**src/rtl/xadc_drp_scheduler.sv**
```systemverilog
// Shares the XADC DRP between an EOS-triggered aux-channel scanner and a single-access host port.
// The scanner reduces aux channels 0-3 to a 2-bit argmax class gated by a threshold.
module xadc_drp_scheduler #(
  parameter int unsigned TIMEOUT_CYCLES = 255,
  parameter logic [6:0]  AUX_BASE_ADDR  = 7'h10
) (
  input  logic        clk,
  input  logic        rst,
  input  logic        eos,
  input  logic        drdy,
  input  logic [15:0] do_data,
  output logic [6:0]  daddr,
  output logic        den,
  output logic        dwe,
  output logic [15:0] di,
  input  logic        host_req,
  input  logic        host_we,
  input  logic [6:0]  host_addr,
  input  logic [15:0] host_wdata,
  output logic        host_ack,
  output logic [15:0] host_rdata,
  output logic        host_err,
  input  logic [11:0] threshold,
  output logic [1:0]  network_output,
  output logic        result_valid,
  output logic        above_thresh,
  output logic        scan_overrun,
  output logic [47:0] ch_codes
);

  localparam int unsigned CntW =
      ($clog2(TIMEOUT_CYCLES + 1) > 8) ? $clog2(TIMEOUT_CYCLES + 1) : 8;
  localparam logic [CntW-1:0] CntLast = CntW'(TIMEOUT_CYCLES - 1);

  typedef enum logic [2:0] {
    StIdle, StScanIssue, StScanWait, StHostIssue, StHostWait, StDecide
  } state_e;

  state_e          state_q, state_d;
  logic [1:0]      idx_q, idx_d;
  logic [CntW-1:0] cnt_q, cnt_d;
  logic            pending_q, pending_d;
  logic            last_scan_q, last_scan_d;
  logic            hwe_q, hwe_d;
  logic [11:0]     code_q [4];
  logic [11:0]     code_d [4];
  logic [6:0]      daddr_q, daddr_d;
  logic            den_q, den_d, dwe_q, dwe_d;
  logic [15:0]     di_q, di_d;
  logic            ack_q, ack_d, err_q, err_d;
  logic [15:0]     rdata_q, rdata_d;
  logic [1:0]      net_q, net_d;
  logic            valid_q, valid_d, above_q, above_d, overrun_q, overrun_d;
  logic [47:0]     ch_codes_q, ch_codes_d;

  logic [11:0] max_code;
  logic [1:0]  max_idx;
  logic        grant_scan, timed_out;

  // Strict compare keeps the lowest index on ties.
  always_comb begin
    max_code = code_q[0];
    max_idx  = 2'd0;
    for (int i = 1; i < 4; i++) begin
      if (code_q[i] > max_code) begin
        max_code = code_q[i];
        max_idx  = 2'(i);
      end
    end
  end

  always_comb begin
    state_d     = state_q;
    idx_d       = idx_q;
    cnt_d       = cnt_q;
    last_scan_d = last_scan_q;
    hwe_d       = hwe_q;
    code_d      = code_q;
    daddr_d     = daddr_q;
    den_d       = 1'b0;
    dwe_d       = 1'b0;
    di_d        = di_q;
    ack_d       = 1'b0;
    err_d       = 1'b0;
    rdata_d     = rdata_q;
    net_d       = net_q;
    valid_d     = 1'b0;
    above_d     = above_q;
    ch_codes_d  = ch_codes_q;
    grant_scan  = 1'b0;
    timed_out   = (cnt_q == CntLast) && !drdy;

    unique case (state_q)
      StIdle: begin
        // A raw eos counts as a request so a same-cycle host_req is arbitrated fairly.
        if ((pending_q || eos) && (!host_req || !last_scan_q)) begin
          grant_scan  = 1'b1;
          last_scan_d = 1'b1;
          idx_d       = 2'd0;
          state_d     = StScanIssue;
        end else if (host_req) begin
          last_scan_d = 1'b0;
          state_d     = StHostIssue;
        end
      end
      StScanIssue: begin
        daddr_d = AUX_BASE_ADDR + {5'd0, idx_q};
        den_d   = 1'b1;
        cnt_d   = '0;
        state_d = StScanWait;
      end
      StScanWait: begin
        cnt_d = cnt_q + 1'b1;
        if (drdy || timed_out) begin
          code_d[idx_q] = drdy ? do_data[15:4] : 12'h000;
          if (idx_q == 2'd3) begin
            state_d = StDecide;
          end else begin
            idx_d   = idx_q + 2'd1;
            state_d = StScanIssue;
          end
        end
      end
      StDecide: begin
        ch_codes_d = {code_q[3], code_q[2], code_q[1], code_q[0]};
        valid_d    = 1'b1;
        above_d    = (max_code >= threshold);
        if (max_code >= threshold) net_d = max_idx;
        state_d    = StIdle;
      end
      StHostIssue: begin
        daddr_d = host_addr;
        di_d    = host_wdata;
        dwe_d   = host_we;
        hwe_d   = host_we;
        den_d   = 1'b1;
        cnt_d   = '0;
        state_d = StHostWait;
      end
      StHostWait: begin
        cnt_d = cnt_q + 1'b1;
        if (drdy) begin
          if (!hwe_q) rdata_d = do_data;
          ack_d   = 1'b1;
          state_d = StIdle;
        end else if (timed_out) begin
          rdata_d = 16'hDEAD;
          ack_d   = 1'b1;
          err_d   = 1'b1;
          state_d = StIdle;
        end
      end
      default: state_d = StIdle;
    endcase

    // One level of pending: a grant consumes the stored request, a fresh eos re-arms it.
    pending_d = grant_scan ? (pending_q && eos) : (pending_q || eos);
    overrun_d = eos && pending_q && !grant_scan;
  end

  always_ff @(posedge clk or posedge rst) begin
    if (rst) begin
      state_q     <= StIdle;
      idx_q       <= '0;
      cnt_q       <= '0;
      pending_q   <= 1'b0;
      last_scan_q <= 1'b0;
      hwe_q       <= 1'b0;
      for (int i = 0; i < 4; i++) code_q[i] <= '0;
      daddr_q     <= '0;
      den_q       <= 1'b0;
      dwe_q       <= 1'b0;
      di_q        <= '0;
      ack_q       <= 1'b0;
      err_q       <= 1'b0;
      rdata_q     <= '0;
      net_q       <= '0;
      valid_q     <= 1'b0;
      above_q     <= 1'b0;
      overrun_q   <= 1'b0;
      ch_codes_q  <= '0;
    end else begin
      state_q     <= state_d;
      idx_q       <= idx_d;
      cnt_q       <= cnt_d;
      pending_q   <= pending_d;
      last_scan_q <= last_scan_d;
      hwe_q       <= hwe_d;
      code_q      <= code_d;
      daddr_q     <= daddr_d;
      den_q       <= den_d;
      dwe_q       <= dwe_d;
      di_q        <= di_d;
      ack_q       <= ack_d;
      err_q       <= err_d;
      rdata_q     <= rdata_d;
      net_q       <= net_d;
      valid_q     <= valid_d;
      above_q     <= above_d;
      overrun_q   <= overrun_d;
      ch_codes_q  <= ch_codes_d;
    end
  end

  assign daddr          = daddr_q;
  assign den            = den_q;
  assign dwe            = dwe_q;
  assign di             = di_q;
  assign host_ack       = ack_q;
  assign host_err       = err_q;
  assign host_rdata     = rdata_q;
  assign network_output = net_q;
  assign result_valid   = valid_q;
  assign above_thresh   = above_q;
  assign scan_overrun   = overrun_q;
  assign ch_codes       = ch_codes_q;

endmodule

```
**config.mk**
```make
export PLATFORM = ihp-sg13g2
export DESIGN_NAME = xadc_drp_scheduler
export DESIGN_NICKNAME = d
export VERILOG_FILES = /design/src/rtl/xadc_drp_scheduler.sv
export SDC_FILE = /design/constraint.sdc
export NUM_CORES = 1
export LEC_CHECK = 0
export ABC_AREA = 1
export BUFFER_PORTS_ARGS = -buffer_cell sg13g2_buf_2
export CORE_ASPECT_RATIO = 1.1
export CORE_UTILIZATION = 29
export DETAILED_ROUTE_END_ITERATION = 12
export PLACE_DENSITY = 0.44
export SYNTH_ARGS = -nofsm -noshare
export SYNTH_HDL_FRONTEND = slang
export SYNTH_SLANG_ARGS = --single-unit
```
**constraint.sdc**
```tcl
create_clock -name clk -period 6.4 [get_ports clk]
set_input_delay 0.32 -clock clk [delete_from_list [all_inputs] [get_ports clk]]
set_output_delay 0.32 -clock clk [all_outputs]
set_load 0.01 [all_outputs]
```
## Word level (Yosys, flattened, before mapping)

Cells that the tools add are included.

- Flip-flop bits (word level): 160
- Bits of input ports: 57
- Output and inout bits: 96
- Logic and storage cells: 110

- Add/subtract/negate cells: 3
- Order comparisons: 6
- Equality and inequality tests: 13
- Multiplexer cells: 39
- Bitwise logic cells: 1
- Reductions and logical operators: 26

Operators by type and width:

| cell | count |
|---|---|
| two-way mux 12 bit | 5 |
| bitwise mux 48 bit | 1 |
| two-way mux 16 bit | 3 |
| > comparator 12 bit | 3 |
| demux 12 bit (select 2 bit) | 1 |
| two-way mux 3 bit | 6 |
| case mux 8 bit (2 select lines) | 1 |
| case mux 3 bit (5 select lines) | 1 |
| two-way mux 1 bit | 14 |
| case mux 7 bit (2 select lines) | 1 |
| greater-or-equal comparator 12 bit | 1 |
| two-way mux 2 bit | 5 |
| nonzero test 2 bit | 5 |
| adder 8 x 1 -> 8 bit, second input constant | 1 |
| equality test 8 bit, second input constant | 1 |
| inequality test 2 bit, second input constant | 4 |
| adder 5 x 2 -> 6 bit, first input constant | 1 |
| equality test 3 x 2 -> 1 bit, second input constant | 2 |
| equality test 3 bit, second input constant | 2 |
| inequality test 3 bit, second input constant | 2 |
| AND reduction 2 bit | 3 |
| AND reduction 3 bit | 2 |
| logical AND 1 bit | 5 |
| zero test 1 bit | 4 |
| 11 further kinds | 14 |

## Longest topological paths before layout

Gate-level depths: netlist of run 1.

- Depth after elaboration: 8
- Mapped depth: 51

## Worst setup path before layout of run 1

No wires, ideal clock.

- Kind: reg-to-reg
- From: register code_q[35] (netlist name)
- To: register net_q[0] (netlist: network_output[0])
- Setup time: 118 ps
- Arrival time: 2982 ps
- Slack: 3300 ps
- Stages on the path, launching flop included: 42
- Buffers on the path: 8
- Cells stage by stage: dfrbpq_1 buf_8 xnor2_1 nand3_1 nor2_1 nand2_1 inv_1 nand2_1 buf_4 nand2_2 buf_8 buf_16 nand2_1 nand3_1 nand2_1 nand2_1 nand2_1 nand2_1 [6 not listed] o21ai_1 nor2_1 nand3_1 nand3_1 nand2_2 buf_8 buf_8 nor2_1 a21oi_1 a21o_1 a221oi_1 nand2_1 nand2_2 nand2_2 nand2_2 nand2_2 nand2_2 nand2_2

- Cells in the longest elaborated chain, start to end: 8
- Elaborated cells between the ends (all ways): 11
- Classes of those cells: 4 x order compare; 6 x mux; 1 x reduce/logical

Ends and longest elaborated chain:

| element | RTL line | source |
|---|---|---|
| start, declared | 45 | `logic [11:0] code_q [4];` |
| start signal, assigned | 189 | `code_q <= code_d;` |
| > comparator 12 bit | 65 | `if (code_q[i] > max_code) begin` |
| two-way mux 12 bit | 65 |  |
| > comparator 12 bit | 65 |  |
| two-way mux 12 bit | 65 |  |
| > comparator 12 bit | 65 |  |
| two-way mux 12 bit | 65 |  |
| greater-or-equal comparator 12 bit | 128 | `if (max_code >= threshold) net_d = max_idx;` |
| AND reduction 2 bit (no source line) | -- |  |
| end signal, assigned | 197 | `net_q <= net_d;` |
| end, declared | 52 | `logic [1:0] net_q, net_d;` |

Parallel ways exist; a longest one is shown, timed or not.
A chain may end at the register's enable or synchronous reset.

## Worst setup path in the final report of run 1

Same ends and word-level chain as after synthesis.

==> impl_metrics.env, run 1 <==
export IMPL_pin_count=153
export IMPL_dpl_cell_area_sq_um=15800
export IMPL_clk_latency_ns=0.37
export IMPL_ant_nets=0
export IMPL_setup_viol=0
export IMPL_ys_seq_area_share_pct=54.9
export IMPL_p_leak_nw=2040
export IMPL_cts_setup_buffers=0
export IMPL_nFillCells=3225
export IMPL_htree_levels=5
export IMPL_peakVddDrop_mv=3.71
export IMPL_crit_path_end_kind="register"
export IMPL_maxClockFrequency_mhz=231
export IMPL_register_area_sq_um=7840
export IMPL_wl_um=33200
export IMPL_fin_ws_ns=2.07
export IMPL_max_cap_viol_count=0
export IMPL_min_period_over_period_pct=67.6
export IMPL_crit_required_ns=6.66
export IMPL_cpPeakStageDelay_ns=0.29
export IMPL_crit_fanout=8
export IMPL_fin_skew_ns=0.00533
export IMPL_dp_slack_ns=2.14
export IMPL_synth_cell_types=28
export IMPL_multi_input_area_sq_um=5430
export IMPL_cts_max_path_buffers=3
export IMPL_max_slew_worst_pin_slew_ns=0.312
export IMPL_nets=1224
export IMPL_well_tap_count=0
export IMPL_path_common_cell="nand2_2"
export IMPL_drive_gt1_share_pct=19.6
export IMPL_rsz0062_at_grt="false"
export IMPL_grt_pass1_wl_um=50300
export IMPL_avgSynthCellArea_sq_um=15.3
export IMPL_finalSetupTns_ns=0
export IMPL_cts_buffers=49
export IMPL_final_area_sq_um=17300
export IMPL_antennaDiodeCount=0
export IMPL_ys_warn_count=1
export IMPL_path_class="reg2reg"
export IMPL_place_gp_congestion=0.538
export IMPL_cts_resized=0
export IMPL_ys_ff_latch=160
export IMPL_grt_overflow=0
export IMPL_coreArea_sq_um=48700
export IMPL_r2r_slack_ns=2.07
export IMPL_track_usage_pct=6.71
export IMPL_synthToLayoutAreaGrowth_pct=20.9
export IMPL_reg2reg_depth=42
export IMPL_synthCells=931
export IMPL_crit_path_start_kind="register"
export IMPL_slew_violations=0
export IMPL_portBuffers=152
export IMPL_slowest_stage="dfrbpq_1"
export IMPL_holdPathStages=2
export IMPL_power_mw=4.47
export IMPL_die_y_um=268
export IMPL_first_global_vias=7135
export IMPL_final_common_cell="nand2_1"
export IMPL_clk_pin_slew_worst_paths_ns=0.03
export IMPL_first_pass_iters=4
export IMPL_finalHoldViolations=0
export IMPL_arrival_ns=4.58
export IMPL_antenna_found_initial=0
export IMPL_route_vias_total=6673
export IMPL_start_util_pct=29.3
export IMPL_status="finished, violations left"
export IMPL_violations="max-fanout violations"
export IMPL_synth_area_sq_um=14300
export IMPL_drv_fanout=1
export IMPL_synth_nets=988
export IMPL_powerDensity_nw_per_um2=259
export IMPL_vias_per_cell=5.73
export IMPL_grt_max_degree=17
export IMPL_drc=0
export IMPL_die_width_um=247
export IMPL_cts_root_buffer="buf_8"
export IMPL_final_cell_mix="248 x nand2_1, 160 x dfrbpq_1, 152 x buf_2, 151 x o21ai_1, 106 x inv_1"
export IMPL_hp_class="in2reg"
export IMPL_fin_crit_ns=4.33
export IMPL_drtIter0Drc=220
export IMPL_tritoncts="built"
export IMPL_num_rows=61
export IMPL_dieArea_sq_um=66000
export IMPL_hpwl_um=26500
export IMPL_avgRoutedWirePerCell_um=28.5
export IMPL_whs_ns=0.114
export IMPL_cts_sinks=160
export IMPL_maxSlewHeadroom_pct=87.6
export IMPL_ctsHoldBuffers=0
[power by group]
part           total (mW)  switching [mW]  internal, mW
sequential           1.96           0.139          1.82
clock                1.08           0.336         0.741
combinational        1.43           0.876         0.550
[through the flow]
stage	utilization (%)	instances
after global routing	35.5	1165
after floorplan	-	931
final	35.5	1165
after detailed placement	32.4	1116
after global placement	32.4	1116
after CTS	35.5	1165
[layout make-up]
class / instances / area share, %
timing repair buffer: 223 / 11.0
sequential: 160 / 45.4
inverter: 109 / 3.47
multi-input combinational: 624 / 31.5
clock buffer: 49 / 8.71
[worst max-delay path: cells and delay by family (launching register included)]
| kind | cells | cell delay (ns) |
|---|---|---|
| buf+inv | 7 | 0.89 |
| flops | 1 | 0.29 |
| simple gates | 29 | 2.39 |
| xor+xnor | 2 | 0.27 |
| compound gates | 4 | 0.37 |
[synthesized netlist by cell type (all sizes together)]
| cell type | count | area (sq um) |
|---|---|---|
| nand2 | 267 | 2010 |
| dfrbpq | 160 | 7840 |
| o21ai | 151 | 1370 |
| inv | 109 | 599 |
| nor2 | 65 | 479 |
| nand3 | 44 | 399 |
| buf | 38 | 412 |
| a21oi | 24 | 223 |
| mux2 | 24 | 435 |
| nor3 | 13 | 132 |
| a22oi | 10 | 108 |
| nor2b | 7 | 63.5 |
| nand2b | 5 | 45.4 |
| xnor2 | 4 | 58.1 |
| and2 | 3 | 27.2 |
| nand4 | 3 | 32.7 |
| a21o | 2 | 25.4 |
| a221oi | 1 | 14.5 |
| nand3b | 1 | 12.7 |
[state kept, by name, indices dropped and copies added (netlist names)]
register,count
state_q,3
dwe,1
result_valid,1
host_ack,1
above_thresh,1
di,16
idx_q,2
cnt_q,8
last_scan_q,1
code_q,48
host_rdata,16
network_output,2
hwe_q,1
ch_codes,48
pending_q,1
host_err,1
den,1
scan_overrun,1
daddr,7
[cells by family after synthesis]
logic type	after synthesis	synth area share [%]
and+or+nand+nor	408	22.4
AOI/OAI and AO/OA	188	12.2
DFF	160	54.9
buffers and inverters	147	7.08
muxes	24	3.05
xor gates and xnor gates	4	0.407
[worst paths after layout]
kind                                           to          from
worst max-delay path            network_output[0]    code_q[35]
worst min-delay path                          dwe       host_we
worst max register to register  network_output[0]    code_q[35]
worst min register to register       ch_codes[35]  ch_codes[35]
max in group asynchronous           host_rdata[5]           rst
min in group asynchronous            ch_codes[20]           rst
[routing by layer]
layer,global-route usage (%),wire (um),up-vias
Metal4,0.0788,379,0
Metal5,0,0,-
Metal3,12.1,16500,50
Metal2,14.9,16400,3021
Metal1,-,-,3602
Power figures use the tool's default switching activity.
==> run 2, diff against run 1 <==
==> constraint.sdc (replaced) <==
create_clock -name clk -period 4 [get_ports clk]
set_input_delay 0.2 -clock clk [delete_from_list [all_inputs] [get_ports clk]]
set_output_delay 0.2 -clock clk [all_outputs]
set_load 0.01 [all_outputs]
==> run 2 against run 1 <==
Against the previous run:
- the flow still finishes with violations (max-fanout violations)
- power grew 65%
- utilization increased by 1.5 points
- clock power grew 60%
- maximum frequency rose by 18%
- final cell count rose by 4.4%
- register-to-register slack lost 1.7 ns
- non-clock buffer count grew 51
- worst setup slack lost 1.7 ns
- wire length rose by 2.8%
- global-route usage grew 0.11 points
- design area is 4.1% higher
- clock skew about the same
- largest power group unchanged
==> impl_metrics.env, run 2 (synthesis gave the netlist of run 1 again) <==
export IMPL_arrival_ns=3.91
export IMPL_final_area_sq_um=18000
export IMPL_vias_per_cell=5.72
export IMPL_grt_pass1_wl_um=51300
export IMPL_path_common_cell="nand2_2"
export IMPL_track_usage_pct=6.82
export IMPL_place_gp_congestion=0.538
export IMPL_cts_max_path_buffers=3
export IMPL_clk_pin_slew_worst_paths_ns=0.03
export IMPL_final_common_cell="nand2_1"
export IMPL_fin_crit_ns=3.65
export IMPL_num_rows=61
export IMPL_max_slew_worst_pin_slew_ns=0.453
export IMPL_max_cap_viol_count=0
export IMPL_first_pass_iters=4
export IMPL_clk_latency_ns=0.37
export IMPL_maxClockFrequency_mhz=274
export IMPL_start_util_pct=29.3
export IMPL_drtIter0Drc=309
export IMPL_portBuffers=152
export IMPL_crit_path_start_kind="register"
export IMPL_cts_buffers=49
export IMPL_multi_input_area_sq_um=5480
export IMPL_die_y_um=268
export IMPL_grt_max_degree=17
export IMPL_ant_nets=0
export IMPL_final_cell_mix="244 x nand2_1, 159 x buf_2, 156 x dfrbpq_1, 151 x o21ai_1, 106 x inv_1"
export IMPL_nets=1275
export IMPL_pin_count=153
export IMPL_drv_fanout=1
export IMPL_hpwl_um=27000
export IMPL_min_from="eos"
export IMPL_violations="max-fanout violations"
export IMPL_die_width_um=247
export IMPL_crit_start="code_q[47]"
export IMPL_antennaDiodeCount=0
export IMPL_dieArea_sq_um=66000
export IMPL_wl_um=34200
export IMPL_route_vias_total=6954
export IMPL_setup_viol=0
export IMPL_tritoncts="built"
export IMPL_well_tap_count=0
export IMPL_drc=0
export IMPL_stdcell_count=1216
export IMPL_peakVddDrop_mv=8.11
export IMPL_slowest_stage="dfrbpq_1"
export IMPL_min_period_over_period_pct=91.4
export IMPL_register_area_sq_um=7850
export IMPL_crit_fanout=8
export IMPL_crit_required_ns=4.26
export IMPL_drive_gt1_share_pct=21.1
export IMPL_avgRoutedWirePerCell_um=28.1
export IMPL_fin_skew_ns=0.00541
export IMPL_path_class="reg2reg"
export IMPL_powerDensity_nw_per_um2=410
export IMPL_maxSlewHeadroom_pct=81.9
export IMPL_cts_root_buffer="buf_8"
export IMPL_synthToLayoutAreaGrowth_pct=25.9
export IMPL_cpPeakStageDelay_ns=0.27
export IMPL_nFillCells=3155
export IMPL_coreArea_sq_um=48700
export IMPL_status="finished, violations left"
export IMPL_fin_util_pct=36.9
export IMPL_slew_violations=0
export IMPL_htree_levels=5
export IMPL_finalHoldViolations=0
export IMPL_dp_cells=1127
export IMPL_cts_sinks=160
export IMPL_grt_overflow=0
export IMPL_first_global_vias=7308
export IMPL_rr_startpoint="code_q[47]"
export IMPL_dpl_cell_area_sq_um=15800
export IMPL_antenna_found_initial=0
export IMPL_p_leak_nw=2020
export IMPL_whs_ns=0.0257
export IMPL_hp_class="in2reg"
export IMPL_crit_path_end_kind="register"
## run 2: changes by cell type in the layout (fill, tap and decap cells not counted), moves of 4 or more
cell,previous run,this run
nor2_1,63,58
buf_1,71,86
dlygate4sd3_1,0,24
nor2_2,2,7
nand2_2,19,23
dfrbpq_1,160,156
nand2_1,248,244
buf_2,152,159
dfrbpq_2,0,4
## run 2: layout make-up
class	count	area share [%]
clock buffer	49	8.36
inverter	109	3.35
multi-input combinational	624	30.5
sequential	160	43.6
timing repair buffer	274	14.2
## run 2: power by group
group / total (mW) / internal, mW / switching [mW]
combinational: 2.50 / 1.03 / 1.47
clock: 1.73 / 1.19 / 0.545
sequential: 3.14 / 2.92 / 0.222
total: 7.37 / 5.13 / 2.24
## run 2: stage by stage
step	total power [mW]	TNS (ns)	worst slack [ns]
2_1_floorplan	4.79	0	0.869
3_3_place_gp	5.50	0	0.0673
3_5_place_dp	5.50	0	0.0264
4_1_cts	7.27	0	0.000833
5_1_grt	7.84	-0.00422	-0.00257
6_report	7.37	0	0.346
## run 2: path summary, 6_finish.rpt
kind	end	slack (ns)	depth (start not counted)
worst min-delay path	pending_q	0.03	3
worst min register to register	ch_codes[3]	0.28	2
worst max-delay path	network_output[1]	0.35	38
max in group asynchronous	ch_codes[22]	2.79	6
worst max register to register	network_output[1]	0.35	38
min in group asynchronous	di[15]	0.13	2
## run 2: repair_timing
action / in CTS / in global routing
setup buffers: 0 / 16
gates resized for setup: 0 / 31
endpoints found under the hold margin: 24 / 0
pin swaps: 1 / 8
hold buffers: 24 / 0
endpoints found under the setup margin: 1 / 3
## run 2: worst max-delay path, delay by kind of cell, from the launching register on
kind,cells,cell delay [ns]
and+or+nand+nor,23,1.80
buffers and inverters,7,0.65
xor gates and xnor gates,1,0.14
AOI/OAI and AO/OA,7,0.66
DFF,1,0.27
## run 2: layer usage
| metal | track usage [%] | routed length, um |
|---|---|---|
| Metal2 | 15.4 | 16500 |
| Metal3 | 12.1 | 17000 |
| Metal5 | 0 | 24 |
| Metal4 | 0.0722 | 595 |
==> run 3, diff against run 2 <==
--- a/config.mk
+++ b/config.mk
@@ -7,10 +7,12 @@
 export LEC_CHECK = 0
 export ABC_AREA = 1
 export BUFFER_PORTS_ARGS = -buffer_cell sg13g2_buf_2
+export CELL_PAD_IN_SITES_DETAIL_PLACEMENT = 0
+export CELL_PAD_IN_SITES_GLOBAL_PLACEMENT = 1
 export CORE_ASPECT_RATIO = 1.1
 export CORE_UTILIZATION = 29
 export DETAILED_ROUTE_END_ITERATION = 12
-export PLACE_DENSITY = 0.44
+export PLACE_DENSITY = 0.54
 export SYNTH_ARGS = -nofsm -noshare
 export SYNTH_HDL_FRONTEND = slang
 export SYNTH_SLANG_ARGS = --single-unit
==> run 3 against run 2 <==
Against the previous run:
- first-iteration DRC count is 11% lower
- wire length down 1.1%
- non-clock buffer count rose by 1
- flip-flop and latch count did not move
- design area is 0.16% higher
- power rose by 0.32%
- sequential share of layout area decreased by 0.070 points
- final cell count about the same
- global-route usage barely moved
- clock skew grew 0.0010 ns
- highest routed layer is now Metal4
- die area did not move
- the run still ends with max-fanout violations unresolved
- maximum frequency rose by 0.83%
- largest cell class unchanged
==> impl_metrics.env, run 3 (synthesis gave the netlist of run 1 again) <==
export IMPL_antennaDiodeCount=0
export IMPL_crit_required_ns=4.25
export IMPL_path_class="reg2reg"
export IMPL_first_global_vias=7355
export IMPL_die_y_um=268
export IMPL_setup_viol=0
export IMPL_cts_max_path_buffers=3
export IMPL_num_rows=61
export IMPL_cpPeakStageDelay_ns=0.22
export IMPL_hp_class="in2reg"
export IMPL_nFillCells=3189
export IMPL_min_period_over_period_pct=90.6
export IMPL_finalHoldViolations=0
export IMPL_final_common_cell="nand2_1"
export IMPL_route_vias_total=6833
export IMPL_drive_gt1_share_pct=21.3
export IMPL_clk_latency_ns=0.37
export IMPL_ant_nets=0
export IMPL_cts_sinks=160
export IMPL_grt_pass1_wl_um=51100
export IMPL_track_usage_pct=6.83
export IMPL_vias_per_cell=5.61
export IMPL_drtIter0Drc=274
export IMPL_finalSetupTns_ns=0
export IMPL_slowest_stage="dfrbpq_1"
export IMPL_drv_fanout=1
export IMPL_path_common_cell="nand2_2"
export IMPL_hpwl_um=26900
export IMPL_well_tap_count=0
export IMPL_final_cell_mix="240 x nand2_1, 156 x dfrbpq_1, 156 x buf_2, 151 x o21ai_1, 101 x inv_1"
export IMPL_pwr_share_comb_pct=34.2
export IMPL_max_cap_viol_count=0
export IMPL_pin_count=153
export IMPL_peakVddDrop_mv=15.0
export IMPL_p_clk_share_pct=23.4
export IMPL_antenna_found_initial=0
export IMPL_start_util_pct=29.3
export IMPL_maxSlewHeadroom_pct=84.1
export IMPL_wl_um=33800
export IMPL_critical_path_top_delay_family="simple AND/OR/NAND/NOR gates"
export IMPL_crit_path_end_kind="register"
export IMPL_crit_path_start_kind="register"
export IMPL_cts_buffers=49
export IMPL_final_area_sq_um=18000
export IMPL_dpl_cell_area_sq_um=15800
export IMPL_place_gp_congestion=0.537
export IMPL_p_leak_nw=2010
export IMPL_maxClockFrequency_mhz=276
export IMPL_status="finished, violations left"
export IMPL_dieArea_sq_um=66000
export IMPL_clk_pin_slew_worst_paths_ns=0.03
export IMPL_crit_fanout=7
export IMPL_powerDensity_nw_per_um2=410
export IMPL_portBuffers=152
export IMPL_fin_skew_ns=0.00645
export IMPL_drc=0
export IMPL_fin_crit_ns=3.62
export IMPL_switching_share_pct=30.2
export IMPL_cts_root_buffer="buf_8"
export IMPL_p_sw_mw=2.23
export IMPL_coreArea_sq_um=48700
export IMPL_p_seq_share_pct=42.5
export IMPL_synthToLayoutAreaGrowth_pct=26.1
export IMPL_die_width_um=247
export IMPL_tritoncts="built"
export IMPL_grt_max_degree=17
export IMPL_path_buf_inv=7
export IMPL_first_pass_iters=4
export IMPL_grt_overflow=0
export IMPL_slew_violations=0
export IMPL_whs_ns=0.0284
export IMPL_violations="max-fanout violations"
export IMPL_nets=1276
export IMPL_max_slew_worst_pin_slew_ns=0.400
export IMPL_htree_levels=5
export IMPL_avgRoutedWirePerCell_um=27.8
export IMPL_arrival_ns=3.88
export IMPL_intPower_mw=5.16
## run 3: cell count changes in the layout (fill, tap and decap cells not counted), moves of 2 or more
cell	previous run	this run
nor2_2	7	4
nand2_1	244	240
buf_2	159	156
dlygate4sd3_1	24	26
nand2_2	23	27
nor2_1	58	61
inv_1	106	101
inv_2	2	8
## run 3: worst register-to-register path, delay by kind of cell (launching register included)
family	cells	stage delay (ns)
AOI/OAI and AO/OA	5	0.49
buffers and inverters	7	0.58
and+or+nand+nor	33	2.22
DFF	1	0.22
## run 3: power by group through the flow
stage	combinational, mW	sequential [mW]	clock [mW]
3_5_place_dp	2.33	3.16	0
4_1_cts	2.35	3.15	1.76
3_3_place_gp	2.34	3.17	0
6_report	2.53	3.14	1.73
2_1_floorplan	1.60	3.19	0
5_1_grt	2.87	3.20	1.83
## run 3: layout make-up
cell class	count	area, sq um	share of cell area [%]
Multi-Input combinational cell	624	5480	30.4
Inverter	109	608	3.37
Timing Repair Buffer	275	2580	14.3
Sequential cell	160	7850	43.6
Clock buffer	49	1500	8.35
## run 3: final timing paths
path,from,to,slack (ns),cells past startpoint
max,code_q[34],network_output[0],0.38,45
min,eos,pending_q,0.03,3
max reg2reg,code_q[34],network_output[0],0.38,45
min reg2reg,ch_codes[11],ch_codes[11],0.28,2
max in group asynchronous,rst,code_q[17],2.80,6
min in group asynchronous,rst,di[9],0.13,2
## run 3: timing repair
| item | in CTS | in global routing |
|---|---|---|
| gates resized for setup | 1 | 34 |
| hold buffers | 26 | 0 |
| setup endpoints to repair | 1 | 3 |
| hold endpoints to repair | 26 | 0 |
| pin swaps | 2 | 17 |
| setup buffers | 1 | 24 |
## run 3: metal layers
layer	vias up	routed length (um)	global-route usage [%]
Metal2	3080	16200	15.5
Metal1	3706	-	-
Metal4	0	592	0
Metal3	47	17000	12.1
Metal5	-	0	0
## run 3: per-stage QoR
| step | util (%) | setup WS, ns | power (mW) | cells |
|---|---|---|---|---|
| after floorplan | - | 0.869 | 4.79 | 931 |
| after global placement | 32.4 | -0.00362 | 5.51 | 1117 |
| after detailed placement | 32.4 | 0.00510 | 5.49 | 1117 |
| after CTS | 36.4 | 0.0255 | 7.26 | 1193 |
| after global routing | 37.0 | -0.0325 | 7.90 | 1217 |
| final | 37.0 | 0.376 | 7.39 | 1217 |
